[src/rtl/serial_sub_pkg.sv]
// ---------------------------------------------------------------------------
// serial_sub_pkg
//
// Purpose : Shared type for the bit-serial subtractor. It holds the FSM state
//           encoding used by serial_subtractor.
// Ports   : none (package)
// ---------------------------------------------------------------------------
package serial_sub_pkg;

   typedef enum logic [1:0] {
      IDLE,
      RUN,
      DONE
   } serial_sub_state_t;

endpackage

[src/rtl/serial_subtractor_full_subtractor.sv]
// ---------------------------------------------------------------------------
// full_subtractor
//
// Purpose : One-bit full-subtractor cell. It computes a - b - bin and
//           returns the difference bit and the borrow-out.
// Ports   : a    - minuend bit
//           b    - subtrahend bit
//           bin  - borrow-in
//           d    - difference bit
//           bout - borrow-out
// ---------------------------------------------------------------------------
module full_subtractor (
   input  logic a,
   input  logic b,
   input  logic bin,
   output logic d,
   output logic bout
);

   // A borrow is generated when a=0,b=1. When a==b, an incoming borrow is
   // passed through to the output.
   assign d    = a ^ b ^ bin;
   assign bout = (~a & b) | (~(a ^ b) & bin);

endmodule

[src/rtl/serial_subtractor.sv]
// ---------------------------------------------------------------------------
// serial_subtractor
//
// Purpose : Bit-serial N-bit subtractor. It computes Diff = A - B - Bin,
//           LSB first, one bit per clock, through a single full-subtractor
//           cell. Operands and results use a valid/ready handshake.
// Ports   : clk       - clock, rising edge
//           reset     - synchronous, active-high reset
//           in_valid  - operands A, B, Bin present
//           in_ready  - block can accept operands (IDLE only)
//           A, B      - unsigned minuend / subtrahend, N bits
//           Bin       - borrow-in
//           out_valid - Diff/Bout valid (DONE only)
//           out_ready - consumer accepts the result
//           Diff      - (A - B - Bin) mod 2^N
//           Bout      - borrow-out, 1 iff A < B + Bin
//           Z, V      - zero / signed-overflow flags (optional)
// Config  : define SERIAL_SUB_FLAGS_EN to add the registered Z and V outputs.
// ---------------------------------------------------------------------------
module serial_subtractor
   import serial_sub_pkg::*;
#(
   parameter int N = 8
) (
   input  logic         clk,
   input  logic         reset,
   input  logic         in_valid,
   output logic         in_ready,
   input  logic [N-1:0] A,
   input  logic [N-1:0] B,
   input  logic         Bin,
   output logic         out_valid,
   input  logic         out_ready,
   output logic [N-1:0] Diff,
   output logic         Bout
`ifdef SERIAL_SUB_FLAGS_EN
   ,
   output logic         Z,
   output logic         V
`endif
);

   localparam int CW = $clog2(N + 1);

   serial_sub_state_t stateQ, stateD;
   logic [N-1:0]      aShQ, aShD;
   logic [N-1:0]      bShQ, bShD;
   logic [N-1:0]      resQ, resD;
   logic              borrowQ, borrowD;
   logic [CW-1:0]     countQ, countD;
   logic              fsD;
   logic              fsBout;

`ifdef SERIAL_SUB_FLAGS_EN
   logic              aMsbQ, aMsbD;
   logic              bMsbQ, bMsbD;
   logic              zQ, zD;
   logic              vQ, vD;
`endif

   // Single arithmetic cell. It is fed from the LSBs of the operand shift
   // registers and the running borrow.
   full_subtractor uFs (
      .a   (aShQ[0]),
      .b   (bShQ[0]),
      .bin (borrowQ),
      .d   (fsD),
      .bout(fsBout)
   );

   // The result register and the borrow drive the outputs directly. They
   // only change during RUN, so they hold steady across DONE and the
   // following IDLE until the next accepted transaction.
   assign Diff = resQ;
   assign Bout = borrowQ;
`ifdef SERIAL_SUB_FLAGS_EN
   assign Z    = zQ;
   assign V    = vQ;
`endif

   // State and datapath registers. Reset clears everything, so any
   // transaction in flight is abandoned without emitting a result.
   always_ff @(posedge clk) begin
      if (reset) begin
         stateQ  <= IDLE;
         aShQ    <= '0;
         bShQ    <= '0;
         resQ    <= '0;
         borrowQ <= 1'b0;
         countQ  <= '0;
`ifdef SERIAL_SUB_FLAGS_EN
         aMsbQ   <= 1'b0;
         bMsbQ   <= 1'b0;
         zQ      <= 1'b0;
         vQ      <= 1'b0;
`endif
      end else begin
         stateQ  <= stateD;
         aShQ    <= aShD;
         bShQ    <= bShD;
         resQ    <= resD;
         borrowQ <= borrowD;
         countQ  <= countD;
`ifdef SERIAL_SUB_FLAGS_EN
         aMsbQ   <= aMsbD;
         bMsbQ   <= bMsbD;
         zQ      <= zD;
         vQ      <= vD;
`endif
      end
   end

   // Next-state and handshake logic. Every register holds by default. IDLE
   // loads the operands. RUN shifts one bit per cycle, and each new
   // difference bit enters at the MSB of the result register. DONE waits
   // for the consumer to take the result.
   always_comb begin
      stateD    = stateQ;
      aShD      = aShQ;
      bShD      = bShQ;
      resD      = resQ;
      borrowD   = borrowQ;
      countD    = countQ;
      in_ready  = 1'b0;
      out_valid = 1'b0;
`ifdef SERIAL_SUB_FLAGS_EN
      aMsbD     = aMsbQ;
      bMsbD     = bMsbQ;
      zD        = zQ;
      vD        = vQ;
`endif

      case (stateQ)
         IDLE: begin
            in_ready = 1'b1;
            if (in_valid) begin
               aShD    = A;
               bShD    = B;
               borrowD = Bin;
               countD  = '0;
               stateD  = RUN;
`ifdef SERIAL_SUB_FLAGS_EN
               aMsbD   = A[N-1];
               bMsbD   = B[N-1];
`endif
            end
         end

         RUN: begin
            aShD         = aShQ >> 1;
            bShD         = bShQ >> 1;
            resD         = resQ >> 1;
            resD[N-1]    = fsD;
            borrowD      = fsBout;
            if (countQ == CW'(N - 1)) begin
               stateD = DONE;
`ifdef SERIAL_SUB_FLAGS_EN
               zD     = (resD == '0);
               vD     = (aMsbQ != bMsbQ) && (resD[N-1] != aMsbQ);
`endif
            end else begin
               countD = countQ + CW'(1);
            end
         end

         DONE: begin
            out_valid = 1'b1;
            if (out_ready) begin
               stateD = IDLE;
            end
         end

         default: begin
            stateD = IDLE;
         end
      endcase
   end

endmodule
[config.mk]
export PLATFORM = ihp-sg13g2
export DESIGN_NAME = serial_subtractor
export DESIGN_NICKNAME = d
export VERILOG_FILES = /design/src/rtl/serial_sub_pkg.sv /design/src/rtl/serial_subtractor_full_subtractor.sv /design/src/rtl/serial_subtractor.sv
export SDC_FILE = /design/constraint.sdc
export NUM_CORES = 1
export LEC_CHECK = 0
export BUFFER_PORTS_ARGS = -buffer_cell sg13g2_buf_4
export CORE_ASPECT_RATIO = 1.5
export CORE_MARGIN = 20
export CORE_UTILIZATION = 25
export DETAILED_ROUTE_END_ITERATION = 10
export SLEW_MARGIN = 20
export SYNTH_ARGS = -nofsm -noshare
export SYNTH_HDL_FRONTEND = slang
export SYNTH_SLANG_ARGS = --single-unit
[constraint.sdc]
create_clock -name clk -period 1.1 [get_ports clk]
set_input_delay 0.275 -clock clk [delete_from_list [all_inputs] [get_ports clk]]
set_output_delay 0.275 -clock clk [all_outputs]
set_load 0.02 [all_outputs]
==> key figures, run 1 <==
Clock tree
  • Worst skew pair latency: 0.23 ns
  • CTS max path bufs: 2
  • CTS buffer count: 9
  • Clock slew at reported path FFs: 0.04 ns
  • TritonCTS clock tree: built
  • CTS Root Cell: buf_4
  • H-tree depth: 3
  • # clock sinks: 31

Hold path
  • Tightest Hold Check Type: input port to register
  • Hold endpoint: Diff[7]$_SDFFE_PP0P_
  • Hold Path Depth: 2
  • Hold path startpoint: reset

Floorplanning
  • Horiz. Die Dim: 126 um
  • Core footprint: 10700 sq um
  • Full die area: 21400 sq um
  • Tap Cells: 0
  • IO Pins: 32
  • Die Y: 169 um
  • Initial core utilization: 26.0%
  • Num rows: 33

Synthesis
  • Post-synthesis register bit count: 31
  • Sequential share of the synthesized area: 54.5%
  • Post-Synthesis Cells: 167
  • Mapped cell area: 2790 sq um
  • Yosys warnings: 1
  • Syn Area/Cell: 16.7 sq um
  • Distinct cells, synth: 23

STA
  • Hold Fails Final Rpt: 0
  • # setup viols final: 0
  • Setup TNS Final: 0 ns
  • Fmax: 0.990 GHz
  • Fin crit share: 91.8%
  • Rel. slew slack: 92.5%
  • Max-fanout violation count: 0
  • Slew Viols, Final: 0
  • Final Skew: 0.00372 ns
  • Worst-Margin Slew: 0.189 ns
  • Min Tclk post-route: 1.01 ns
  • RSZ-0062 raised after global routing: no

Critical path
  • Max FO, Critical Path: 7
  • CP bufs+invs: 1
  • Worst r2r src: stateQ[0]$_SDFFE_PP0P_
  • Crit-path max cell delay: 0.23 ns
  • Worst endpoint data arrival time: 1.11 ns
  • Reg-to-reg slack, setup: 0.09 ns
  • CP max stage cell: dfrbpq_1
  • CP delay by family, top: compound AO/OA/AOI/OAI gates
  • Worst Setup Start Kind: register
  • Most numerous cell on the critical path: o21ai_1
  • Critical path class: register to register
  • Critical Path RT: 1.20 ns
  • Critical path cell sequence: nor2b_2, buf_1, o21ai_1, o21ai_1, a21oi_1
  • Worst r2r path cells: 5
  • RR Endpoint: countQ[1]$_SDFFE_PP0P_
  • Worst setup EP type: register

Global routing
  • Antenna violations before repair: 0
  • Metal3 Use GR: 5.50%
  • Grt Metal2 use: 10.0%
  • Vias in the first global route: 1357
  • Largest net degree at the start of global routing: 9
  • Overflow after GRT: 0
  • All-Layer GR Usage: 3.74%
  • Routing usage on Metal4: 0%
  • First-pass GRT wire length: 8290 um
  • Grt peak-use layer: Metal2

Cells and area
  • Post-Layout Cell Count: 244
  • Share of layout cells above drive strength 1: 21.3%
  • Synth-to-layout area growth: 30.2%
  • Antenna Diode Count: 0
  • Final nets: 266
  • Final instance area: 3630 sq um
  • Finished Core Util: 33.9%

Power and ir drop
  • PD cells: 673 nW/um^2
  • Pint: 0.00202 W
  • Psw: 0.000418 W
  • Power share of the combinational group: 10.3%
  • Leakage Power: 456 nW
  • Peak supply drop: 3.21 mV
  • Sw Share: 17.1%
  • Power share of the clock group: 23.0%
  • Power Total: 0.00244 W
  • Seq pwr share: 66.7%

Drt
  • Drt pass-1 iters: 4
  • Routed vias/inst: 5.27
  • DRC Markers: 0
  • Wire per inst: 21.7 um
  • Via count: 1286
  • Post-DRT Antenna Nets: 0
  • Routed Wire Length: 5290 um
  • DR iter-0 viols: 75

Place
  • Placed Area: 3490 sq um
  • Final GP Congestion: 0.488
  • Inst Count DP: 234
  • Final HPWL DP: 4250 um
  • Port bufs: 31

Job
  • Number of max-cap violations: 0

Outcome
  • Status: complete, no violations
## synth_stat cells
master,n,area [sq um]
nand3_1,3,27.2
a221oi_1,13,189
mux2_1,1,18.1
inv_1,18,98.0
and2_1,1,9.07
o21ai_1,4,36.3
nor2b_2,1,12.7
a21oi_1,26,236
buf_8,4,94.3
nand2_1,33,240
dfrbpq_1,31,1520
xnor2_1,3,43.5
a21oi_2,1,14.5
nor2b_1,1,9.07
a22oi_1,6,65.1
buf_4,1,14.5
a21o_1,1,12.7
buf_2,4,36.3
tiehi,1,7.26
buf_1,3,21.8
nor2_1,8,58.1
nor3_1,2,18.1
nand2b_1,1,9.07
## final cells by class
type / count / area (sq um)
Fill cell: 732 / 7090
Sequential cell: 31 / 1520
Multi-Input combinational cell: 105 / 1000
Timing Repair Buffer: 49 / 650
Tie cell: 31 / 225
Clock buffer: 9 / 131
Inverter: 18 / 98.0
Clock inverter: 1 / 5.44
## kinds of logic (layout without fill, tap and decap cells)
kind of cell	count (synthesis)	count (layout)	synth area share [%]
mux	1	1	0.651
compound gates	51	51	19.8
xor+xnor	3	3	1.56
other cells	1	31	0.260
buf+inv	30	77	9.50
flops	31	31	54.5
simple gates	50	50	13.7
## power by group through the flow
stage	Clock (W)	Combinational, W	Sequential [W]
after global placement	0	0.000250	0.00164
final	0.000562	0.000252	0.00163
after detailed placement	0	0.000252	0.00164
after floorplan	0	0.000158	0.00164
after global routing	0.000641	0.000281	0.00163
after CTS	0.000586	0.000254	0.00163
## registers in the layout (all words and copies together), names as in the netlist
signal	count
countQ	4
stateQ	2
Diff	8
aShQ	8
Bout	1
bShQ	8
## worst max-delay path by stage
stage | cells past startpoint | end | from | slack (ns)
3_3_place_gp | 6 | aShQ[6]$_SDFFE_PP0P_ | in_valid | 0.09
5_1_grt | 5 | Diff[3]$_SDFFE_PP0P_ | stateQ[0]$_SDFFE_PP0P_ | 0.009
3_5_place_dp | 6 | bShQ[6]$_SDFFE_PP0P_ | in_valid | 0.07
6_report | 5 | countQ[1]$_SDFFE_PP0P_ | stateQ[0]$_SDFFE_PP0P_ | 0.09
2_1_floorplan | 5 | aShQ[6]$_SDFFE_PP0P_ | in_valid | 0.26
4_1_cts | 2 | in_ready | stateQ[1]$_SDFFE_PP0P_ | 0.02
## worst reg2reg max path, stage delays in order (launching register included)
cell and delay, ns:
dfrbpq_1 0.23, nor2b_2 0.21, buf_1 0.15, o21ai_1 0.12, o21ai_1 0.11, a21oi_1 0.08
## routing by layer
layer / vias to the layer above / wire (um)
Metal4: 0 / 57
Metal2: 554 / 3080
Metal1: 718 / -
Metal5: - / 0
Metal3: 14 / 2150
## metrics by stage
| step | hold slack, ns | setup WS, ns |
|---|---|---|
| detailed placement | 0.294 | 0.0715 |
| CTS | 0.201 | 0.0199 |
| finish | 0.208 | 0.0899 |
| floorplan | 0.276 | 0.264 |
| global placement | 0.288 | 0.0944 |
| global route | 0.190 | 0.00916 |
## placed cells by master, fill, tap and decap left out
| cell | netlist | routed |
|---|---|---|
| a22oi_1 | 6 | 6 |
| nor2b_1 | 1 | 1 |
| nor3_1 | 2 | 2 |
| a21o_1 | 1 | 1 |
| dfrbpq_2 | 0 | 1 |
| mux2_1 | 1 | 1 |
| nor2_2 | 0 | 1 |
| nor2b_2 | 1 | 1 |
| buf_4 | 1 | 42 |
| nor2_1 | 8 | 7 |
| a21oi_1 | 26 | 26 |
| tiehi | 1 | 31 |
| dfrbpq_1 | 31 | 30 |
| nand2b_1 | 1 | 1 |
| o21ai_1 | 4 | 4 |
| buf_2 | 4 | 3 |
| buf_8 | 4 | 3 |
| xnor2_1 | 3 | 3 |
| a221oi_1 | 13 | 13 |
| and2_1 | 1 | 1 |
| a21oi_2 | 1 | 1 |
| nand3_1 | 3 | 3 |
| inv_1 | 18 | 19 |
| nand2_1 | 33 | 33 |
| buf_1 | 3 | 10 |
## what timing repair did
action	CTS	global route
setup endpoints to repair	0	2
hold buffers	0	0
setup buffers	0	0
resized for setup	0	2
Note: power is estimated with default switching activity, not from simulation.
==> inputs of run 2 (changes only) <==
SYNTH_HIERARCHICAL = 1   (was default)
==> key figures, run 2 <==
Critical path
  • Max FO, Critical Path: 5 (-2)
  • Worst r2r path cells: 4 (-1)
  • Stages on worst setup path: 2 (-3)
  • Worst Setup Start Kind: register
  • CP bufs+invs: 1 (unchanged)
  • Critical path class: register to output pin
  • Critical path cell sequence: nor2_1, buf_4
  • Reg-to-reg slack, setup: 0.12 ns (+0.03 ns)
  • Worst setup EP type: output pin
  • Worst r2r src: stateQ[0]$_SDFFE_PP0P_
  • Crit-path max cell delay: 0.21 ns (-0.02 ns)
  • CP delay by family, top: flip-flops
  • Critical Path RT: 0.82 ns (-0.38 ns)
  • RR Endpoint: aShQ[4]$_SDFFE_PP0P_
  • CP max stage cell: dfrbpq_1
  • Worst endpoint data arrival time: 0.73 ns (-0.38 ns)

Clock tree
  • CTS buffer count: 9 (unchanged)
  • CTS Hold Bufs: 0 (unchanged)
  • CTS Root Cell: buf_4
  • H-tree depth: 3 (unchanged)
  • Clock slew at reported path FFs: 0.04 ns (about the same)
  • TritonCTS clock tree: built
  • # Post-CTS Setup Buffers: 0 (unchanged)
  • Worst skew pair latency: 0.22 ns (about the same)
  • # clock sinks: 31 (unchanged)
  • Cts repair resizes: 0 (unchanged)
  • CTS max path bufs: 2 (unchanged)

Power and ir drop
  • Pint: 0.00202 W (about the same)
  • Peak supply drop: 2.48 mV (-23%)
  • Power share of the clock group: 23.4% (+0.4 points)
  • Leakage Power: 451 nW (-1.1%)
  • Seq pwr share: 66.3% (-0.4 points)
  • Sw Share: 17.7% (+0.58 points)
  • PD cells: 677 nW/um^2 (+0.67%)
  • Power share of the combinational group: 10.3% (about the same)
  • Psw: 0.000435 W (+4.0%)

Global routing
  • Overflow after GRT: 0 (unchanged)
  • Antenna violations before repair: 0 (unchanged)
  • Vias in the first global route: 1340 (-1.3%)
  • All-Layer GR Usage: 3.87% (+0.13 points)
  • Largest net degree at the start of global routing: 9 (unchanged)
  • First-pass GRT wire length: 8720 um (+5.1%)

Floorplanning
  • Initial core utilization: 26.0% (-0.041 points)
  • Num rows: 33 (unchanged)
  • Horiz. Die Dim: 126 um (-0.25%)
  • Tap Cells: 0 (unchanged)
  • IO Pins: 32 (unchanged)
  • Core footprint: 10700 sq um (-0.56%)
  • Full die area: 21300 sq um (-0.52%)
  • Die Y: 169 um (-0.27%)

Outcome
  • Status: complete, no violations

Drt
  • Wire per inst: 22.0 um (+1.4%)
  • Routed vias/inst: 5.23 (-0.77%)
  • Drt pass-1 iters: 4 (unchanged)
  • Via count: 1297 (+0.86%)
  • Routed Wire Length: 5450 um (+3.1%)
  • DRC Markers: 0 (unchanged)
  • Post-DRT Antenna Nets: 0 (unchanged)
  • DR iter-0 viols: 62 (-17%)

Synthesis
  • Post-Synthesis Cells: 168 (+0.60%)
  • Count leader, synth: nand2_1
  • Synth top area cells: dfrbpq_1, nand2_1, a21oi_1
  • Yosys warnings: 4 (+3)
  • Sequential share of the synthesized area: 54.9% (+0.39 points)
  • Yosys top cell area share: 54.9% (+0.39 points)
  • Syn Area/Cell: 16.5 sq um (-1.3%)
  • Mapped cell area: 2770 sq um (-0.72%)
  • Post-synthesis register bit count: 31 (unchanged)
  • Distinct cells, synth: 22 (-4.3%)
  • Yosys top cell by area: dfrbpq_1
  • Top cells by count, synth: nand2_1, dfrbpq_1, a21oi_1
  • Commonest register cell after synthesis: dfrbpq_1

Hold path
  • Tightest Hold Check Type: input port to register
  • Hold endpoint: bShQ[2]$_SDFFE_PP0P_
  • Hold Path Depth: 3 (+1)
  • Hold path startpoint: B[2]

STA
  • Final Skew: 0.00256 ns (-0.00115 ns)
  • Fin crit share: 91.1% (-0.69 points)
  • Hold Fails Final Rpt: 0 (unchanged)
  • Worst-Margin Slew: 0.194 ns (+0.00531 ns)
  • Rel. slew slack: 92.3% (-0.21 points)
  • # setup viols final: 0 (unchanged)
  • Min Hold Slack: 0.230 ns (+0.0220 ns)
  • Setup TNS Final: 0 ns (unchanged)
  • Slew Viols, Final: 0 (unchanged)
  • Fmax: 0.998 GHz (+0.76%)
  • Min Tclk post-route: 1.00 ns (-0.00761 ns)
  • Max-fanout violation count: 0 (unchanged)
  • RSZ-0062 raised after global routing: no

Cells and area
  • Share of layout cells above drive strength 1: 19.4% (-2.0 points)
  • Antenna Diode Count: 0 (unchanged)
  • Commonest non-fill, non-tap cell in the layout: buf_4
  • Synth-to-layout area growth: 31.1%
  • Most frequent cells in the layout: buf_4, nand2_1, dfrbpq_1, tiehi, a21oi_1
  • Final nets: 270 (+1.5%)

Place
  • Final HPWL DP: 4420 um (+3.8%)
  • Port bufs: 31 (unchanged)
  • Final GP Congestion: 0.488 (+0.14%)

Job
  • Number of max-cap violations: 0 (unchanged)
[run 2: logic make-up (layout without fill, tap and decap cells)]
group	count (synthesis)	count (layout)	synth area share, %
AOI/OAI and AO/OA	48	48	18.8
xor gates and xnor gates	3	3	1.57
buffers and inverters	29	79	8.32
DFF	31	31	54.9
muxes	1	1	0.655
other	1	31	0.262
and+or+nand+nor	55	55	15.5
[run 2: layout make-up]
cell class / instances / area, sq um
repair buffers: 52 / 644
clock buffers: 9 / 131
inverters: 17 / 92.5
tie cells: 31 / 225
fillers: 723 / 7030
multi-input cells: 107 / 1010
clock inverters: 1 / 5.44
flip-flops and latches: 31 / 1520
[run 2: power groups by stage]
stage	Combinational, W	Sequential (W)	Clock, W
after floorplan	0.000151	0.00164	0
after CTS	0.000255	0.00163	0.000596
final	0.000253	0.00163	0.000575
after detailed placement	0.000254	0.00165	0
after global placement	0.000250	0.00164	0
after global routing	0.000284	0.00163	0.000643
[run 2: layer usage]
layer	share of wire (%)	wire length, um	GRT usage (%)	vias up
Metal5	0.055	3	0	-
Metal3	37	2040	5.15	16
Metal1	-	-	-	726
Metal2	62	3370	11.1	553
Metal4	0.75	41	0	2
[run 2: worst max path at each step]
stage | end | start
detailed placement | Bout$_SDFFE_PP0P_ | in_valid
CTS | out_valid | stateQ[1]$_SDFFE_PP0P_
floorplan | aShQ[2]$_SDFFE_PP0P_ | in_valid
global placement | aShQ[1]$_SDFFE_PP0P_ | in_valid
finish | in_ready | stateQ[0]$_SDFFE_PP0P_
global route | out_valid | stateQ[1]$_SDFFE_PP0P_
[run 2: tightest hold or removal path, stage by stage]
cell and delay, ns:
buf_4 0.06, nand2_1 0.03, a221oi_1 0.05
[run 2: through the flow]
| stage | instances | total power (W) | instance area, sq um | utilization [%] | setup slack (ns) |
|---|---|---|---|---|---|
| finish | 248 | 0.00246 | 3630 | 34.0 | 0.0975 |
| detailed placement | 238 | 0.00190 | 3490 | 32.8 | 0.0369 |
| CTS | 248 | 0.00248 | 3630 | 34.0 | 0.0779 |
| floorplan | 198 | 0.00179 | 2990 | - | 0.258 |
| global placement | 238 | 0.00189 | 3490 | 32.8 | 0.0585 |
| global route | 248 | 0.00256 | 3630 | 34.0 | 0.00474 |
==> inputs of run 3 (changes only) <==
ABC_AREA = 1   (was default)
CTS_BUF_LIST = sg13g2_buf_4 sg13g2_buf_8 sg13g2_buf_16   (was default)
clock period = 1.2 ns   (was 1.1 ns; I/O delays follow)
==> key figures, run 3 <==
Outcome
  • Status: complete, no violations

Critical path
  • Critical path class: register to output pin
  • Crit-path max cell delay: 0.24 ns (+0.03 ns)
  • Worst r2r src: stateQ[0]$_SDFFE_PP0P_
  • Reg-to-reg slack, setup: 0.18 ns (+0.06 ns)
  • Worst endpoint data arrival time: 0.79 ns (+0.06 ns)
  • Critical Path RT: 0.90 ns (+0.08 ns)
  • RR Endpoint: aShQ[0]$_SDFFE_PP0P_
  • Worst r2r path cells: 5 (+1)
  • CP max stage cell: dfrbpq_1
  • Max FO, Critical Path: 7 (+2)
  • Worst setup EP type: output pin
  • CP delay by family, top: flip-flops
  • Worst Setup Start Kind: register
  • Critical path cell sequence: nor2_1, buf_4
  • CP bufs+invs: 1 (unchanged)

Drt
  • Routed vias/inst: 5.07 (-3.1%)
  • Wire per inst: 19.4 um (-12%)
  • DR iter-0 viols: 34 (-45%)
  • Drt pass-1 iters: 4 (unchanged)
  • DRT Metal2 WL: 2750 um (-18%)
  • Routed Wire Length: 4970 um (-8.9%)
  • Metal4 WL: 12 um (-71%)
  • DRC Markers: 0 (unchanged)
  • Metal3 WL: 2200 um (+7.6%)
  • Via count: 1298 (+0.077%)
  • Post-DRT Antenna Nets: 0 (unchanged)

Cells and area
  • Final instance area: 3630 sq um (unchanged)
  • Most frequent cells in the layout: a21oi_1, buf_4, dfrbpq_1, tiehi, o21ai_1
  • Synth-to-layout area growth: 28.9%
  • Footprint of the multi-input gates: 1070 sq um (+5.4%)
  • Register area: 1520 sq um (unchanged)
  • Final nets: 278 (+3.0%)
  • Antenna Diode Count: 0 (unchanged)
  • Commonest non-fill, non-tap cell in the layout: a21oi_1
  • Fill count: 724 (+0.14%)
  • Share of layout cells above drive strength 1: 18.8% (-0.60 points)

Synthesis
  • Post-Synthesis Cells: 176 (+4.8%)
  • Yosys top cell by area: dfrbpq_1
  • Synth top area cells: dfrbpq_1, a21oi_1, o21ai_1
  • Commonest register cell after synthesis: dfrbpq_1
  • Post-synthesis register bit count: 31 (unchanged)
  • Syn Area/Cell: 16.0 sq um (-3.0%)
  • Mapped cell area: 2810 sq um (+1.6%)
  • Distinct cells, synth: 18 (-18%)
  • Sequential share of the synthesized area: 54.0% (-0.89 points)
  • Count leader, synth: a21oi_1
  • Yosys warnings: 4 (unchanged)
  • Top cells by count, synth: a21oi_1, dfrbpq_1, o21ai_1
  • Yosys top cell area share: 54.0% (-0.89 points)

Power and ir drop
  • Seq pwr share: 64.5% (-1.8 points)
  • Power share of the combinational group: 14.2% (+3.9 points)
  • Power share of the clock group: 21.2% (-2.2 points)
  • Leakage Power: 461 nW (+2.2%)
  • PD cells: 670 nW/um^2 (-1.1%)
  • Power Total: 0.00243 W (-1.1%)
  • Pint: 0.00196 W (-2.9%)
  • Psw: 0.000468 W (+7.6%)
  • Peak supply drop: 2.72 mV (+9.5%)
  • Sw Share: 19.2% (+1.6 points)

Floorplanning
  • IO Pins: 32 (unchanged)
  • Initial core utilization: 26.1% (+0.13 points)
  • Horiz. Die Dim: 127 um (+0.56%)
  • Die Y: 170 um (+0.62%)
  • Num rows: 33 (unchanged)
  • Tap Cells: 0 (unchanged)
  • Core footprint: 10800 sq um (+1.1%)
  • Full die area: 21500 sq um (+1.2%)

STA
  • Setup TNS Final: 0 ns (unchanged)
  • Rel. slew slack: 93.2% (+0.96 points)
  • Hold Fails Final Rpt: 0 (unchanged)
  • Worst-Margin Slew: 0.170 ns (-0.0241 ns)
  • Min Tclk post-route: 1.09 ns
  • Worst setup margin: 0.110 ns (+0.0124 ns)
  • RSZ-0062 raised after global routing: no
  • # setup viols final: 0 (unchanged)
  • Fin crit share: 90.8%
  • Slew Viols, Final: 0 (unchanged)
  • Max-fanout violation count: 0 (unchanged)
  • Fmax: 0.917 GHz
  • Final Skew: 0.00339 ns (+0.000826 ns)

Place
  • Port bufs: 31 (unchanged)
  • Dpl ws: 0.0863 ns (+0.0494 ns)
  • Placed Area: 3490 sq um (unchanged)
  • Final HPWL DP: 3970 um (-10%)
  • Final GP Congestion: 0.490 (+0.27%)

Clock tree
  • # clock sinks: 31 (unchanged)
  • Cts repair resizes: 0 (unchanged)
  • TritonCTS clock tree: built
  • Worst skew pair latency: 0.22 ns (about the same)
  • # Post-CTS Setup Buffers: 0 (unchanged)
  • CTS max path bufs: 2 (unchanged)
  • Clock slew at reported path FFs: 0.04 ns (about the same)
  • CTS Hold Bufs: 0 (unchanged)
  • H-tree depth: 3 (unchanged)
  • CTS buffer count: 9 (unchanged)
  • CTS Root Cell: buf_4

Hold path
  • Hold Path Depth: 3 (unchanged)
  • Hold endpoint: aShQ[7]$_SDFFE_PP0P_
  • Tightest Hold Check Type: input port to register
  • Hold path startpoint: A[7]

Global routing
  • Vias in the first global route: 1311 (-2.2%)
  • Largest net degree at the start of global routing: 9 (unchanged)
  • All-Layer GR Usage: 3.50% (-0.37 points)
  • Overflow after GRT: 0 (unchanged)
  • First-pass GRT wire length: 8020 um (-8.0%)
  • Antenna violations before repair: 0 (unchanged)

Job
  • Number of max-cap violations: 0 (unchanged)
run 3: power groups by stage:
| stage | Clock [W] | Sequential (W) | Combinational (W) |
|---|---|---|---|
| floorplan | 0 | 0.00159 | 0.000211 |
| global placement | 0 | 0.00158 | 0.000343 |
| detailed placement | 0 | 0.00158 | 0.000347 |
| CTS | 0.000541 | 0.00157 | 0.000348 |
| global route | 0.000592 | 0.00158 | 0.000388 |
| finish | 0.000516 | 0.00157 | 0.000346 |
run 3: routing by layer:
layer	global-route usage (%)	part of all wire, %
Metal4	0	0.24
Metal5	0	0
Metal2	8.65	55
Metal3	5.70	44
run 3: worst max-delay path by stage:
stage,startpoint,end,slack (ns),depth (start not counted)
after floorplan,stateQ[0]$_SDFFE_PP0P_,countQ[0]$_SDFFE_PP0P_,0.35,4
after global placement,in_valid,aShQ[3]$_SDFFE_PP0P_,0.12,6
after detailed placement,in_valid,bShQ[0]$_SDFFE_PP0P_,0.09,6
after CTS,stateQ[0]$_SDFFE_PP0P_,in_ready,0.10,2
after global routing,stateQ[0]$_SDFFE_PP0P_,in_ready,0.04,2
final,stateQ[0]$_SDFFE_PP0P_,in_ready,0.11,2
run 3: area by class of cell:
class                           instances  area share (%)
Sequential cell                        31            41.8
Timing Repair Buffer                   51            16.5
Inverter                               14            2.35
Multi-Input combinational cell        119            29.4
Clock inverter                          1           0.150
Clock buffer                            9            3.60
Tie cell                               31            6.20
run 3: cell families after synthesis:
family | synth area share [%]
flip-flops | 54.0
other | 0.258
AND/OR/NAND/NOR | 15.0
AO/OA/AOI/OAI | 22.9
buffers and inverters | 7.87
run 3: stage by stage:
stage / utilization [%] / std cells / hold slack, ns
floorplan: - / 206 / 0.272
global placement: 32.4 / 246 / 0.289
detailed placement: 32.4 / 246 / 0.293
CTS: 33.7 / 256 / 0.259
global route: 33.7 / 256 / 0.253
finish: 33.7 / 256 / 0.269
run 3: worst min-delay path, delay by kind of cell:
| family | cells | cell delay (ns) |
|---|---|---|
| and+or+nand+nor | 1 | 0.04 |
| AOI/OAI and AO/OA | 1 | 0.05 |
| buffers and inverters | 1 | 0.06 |
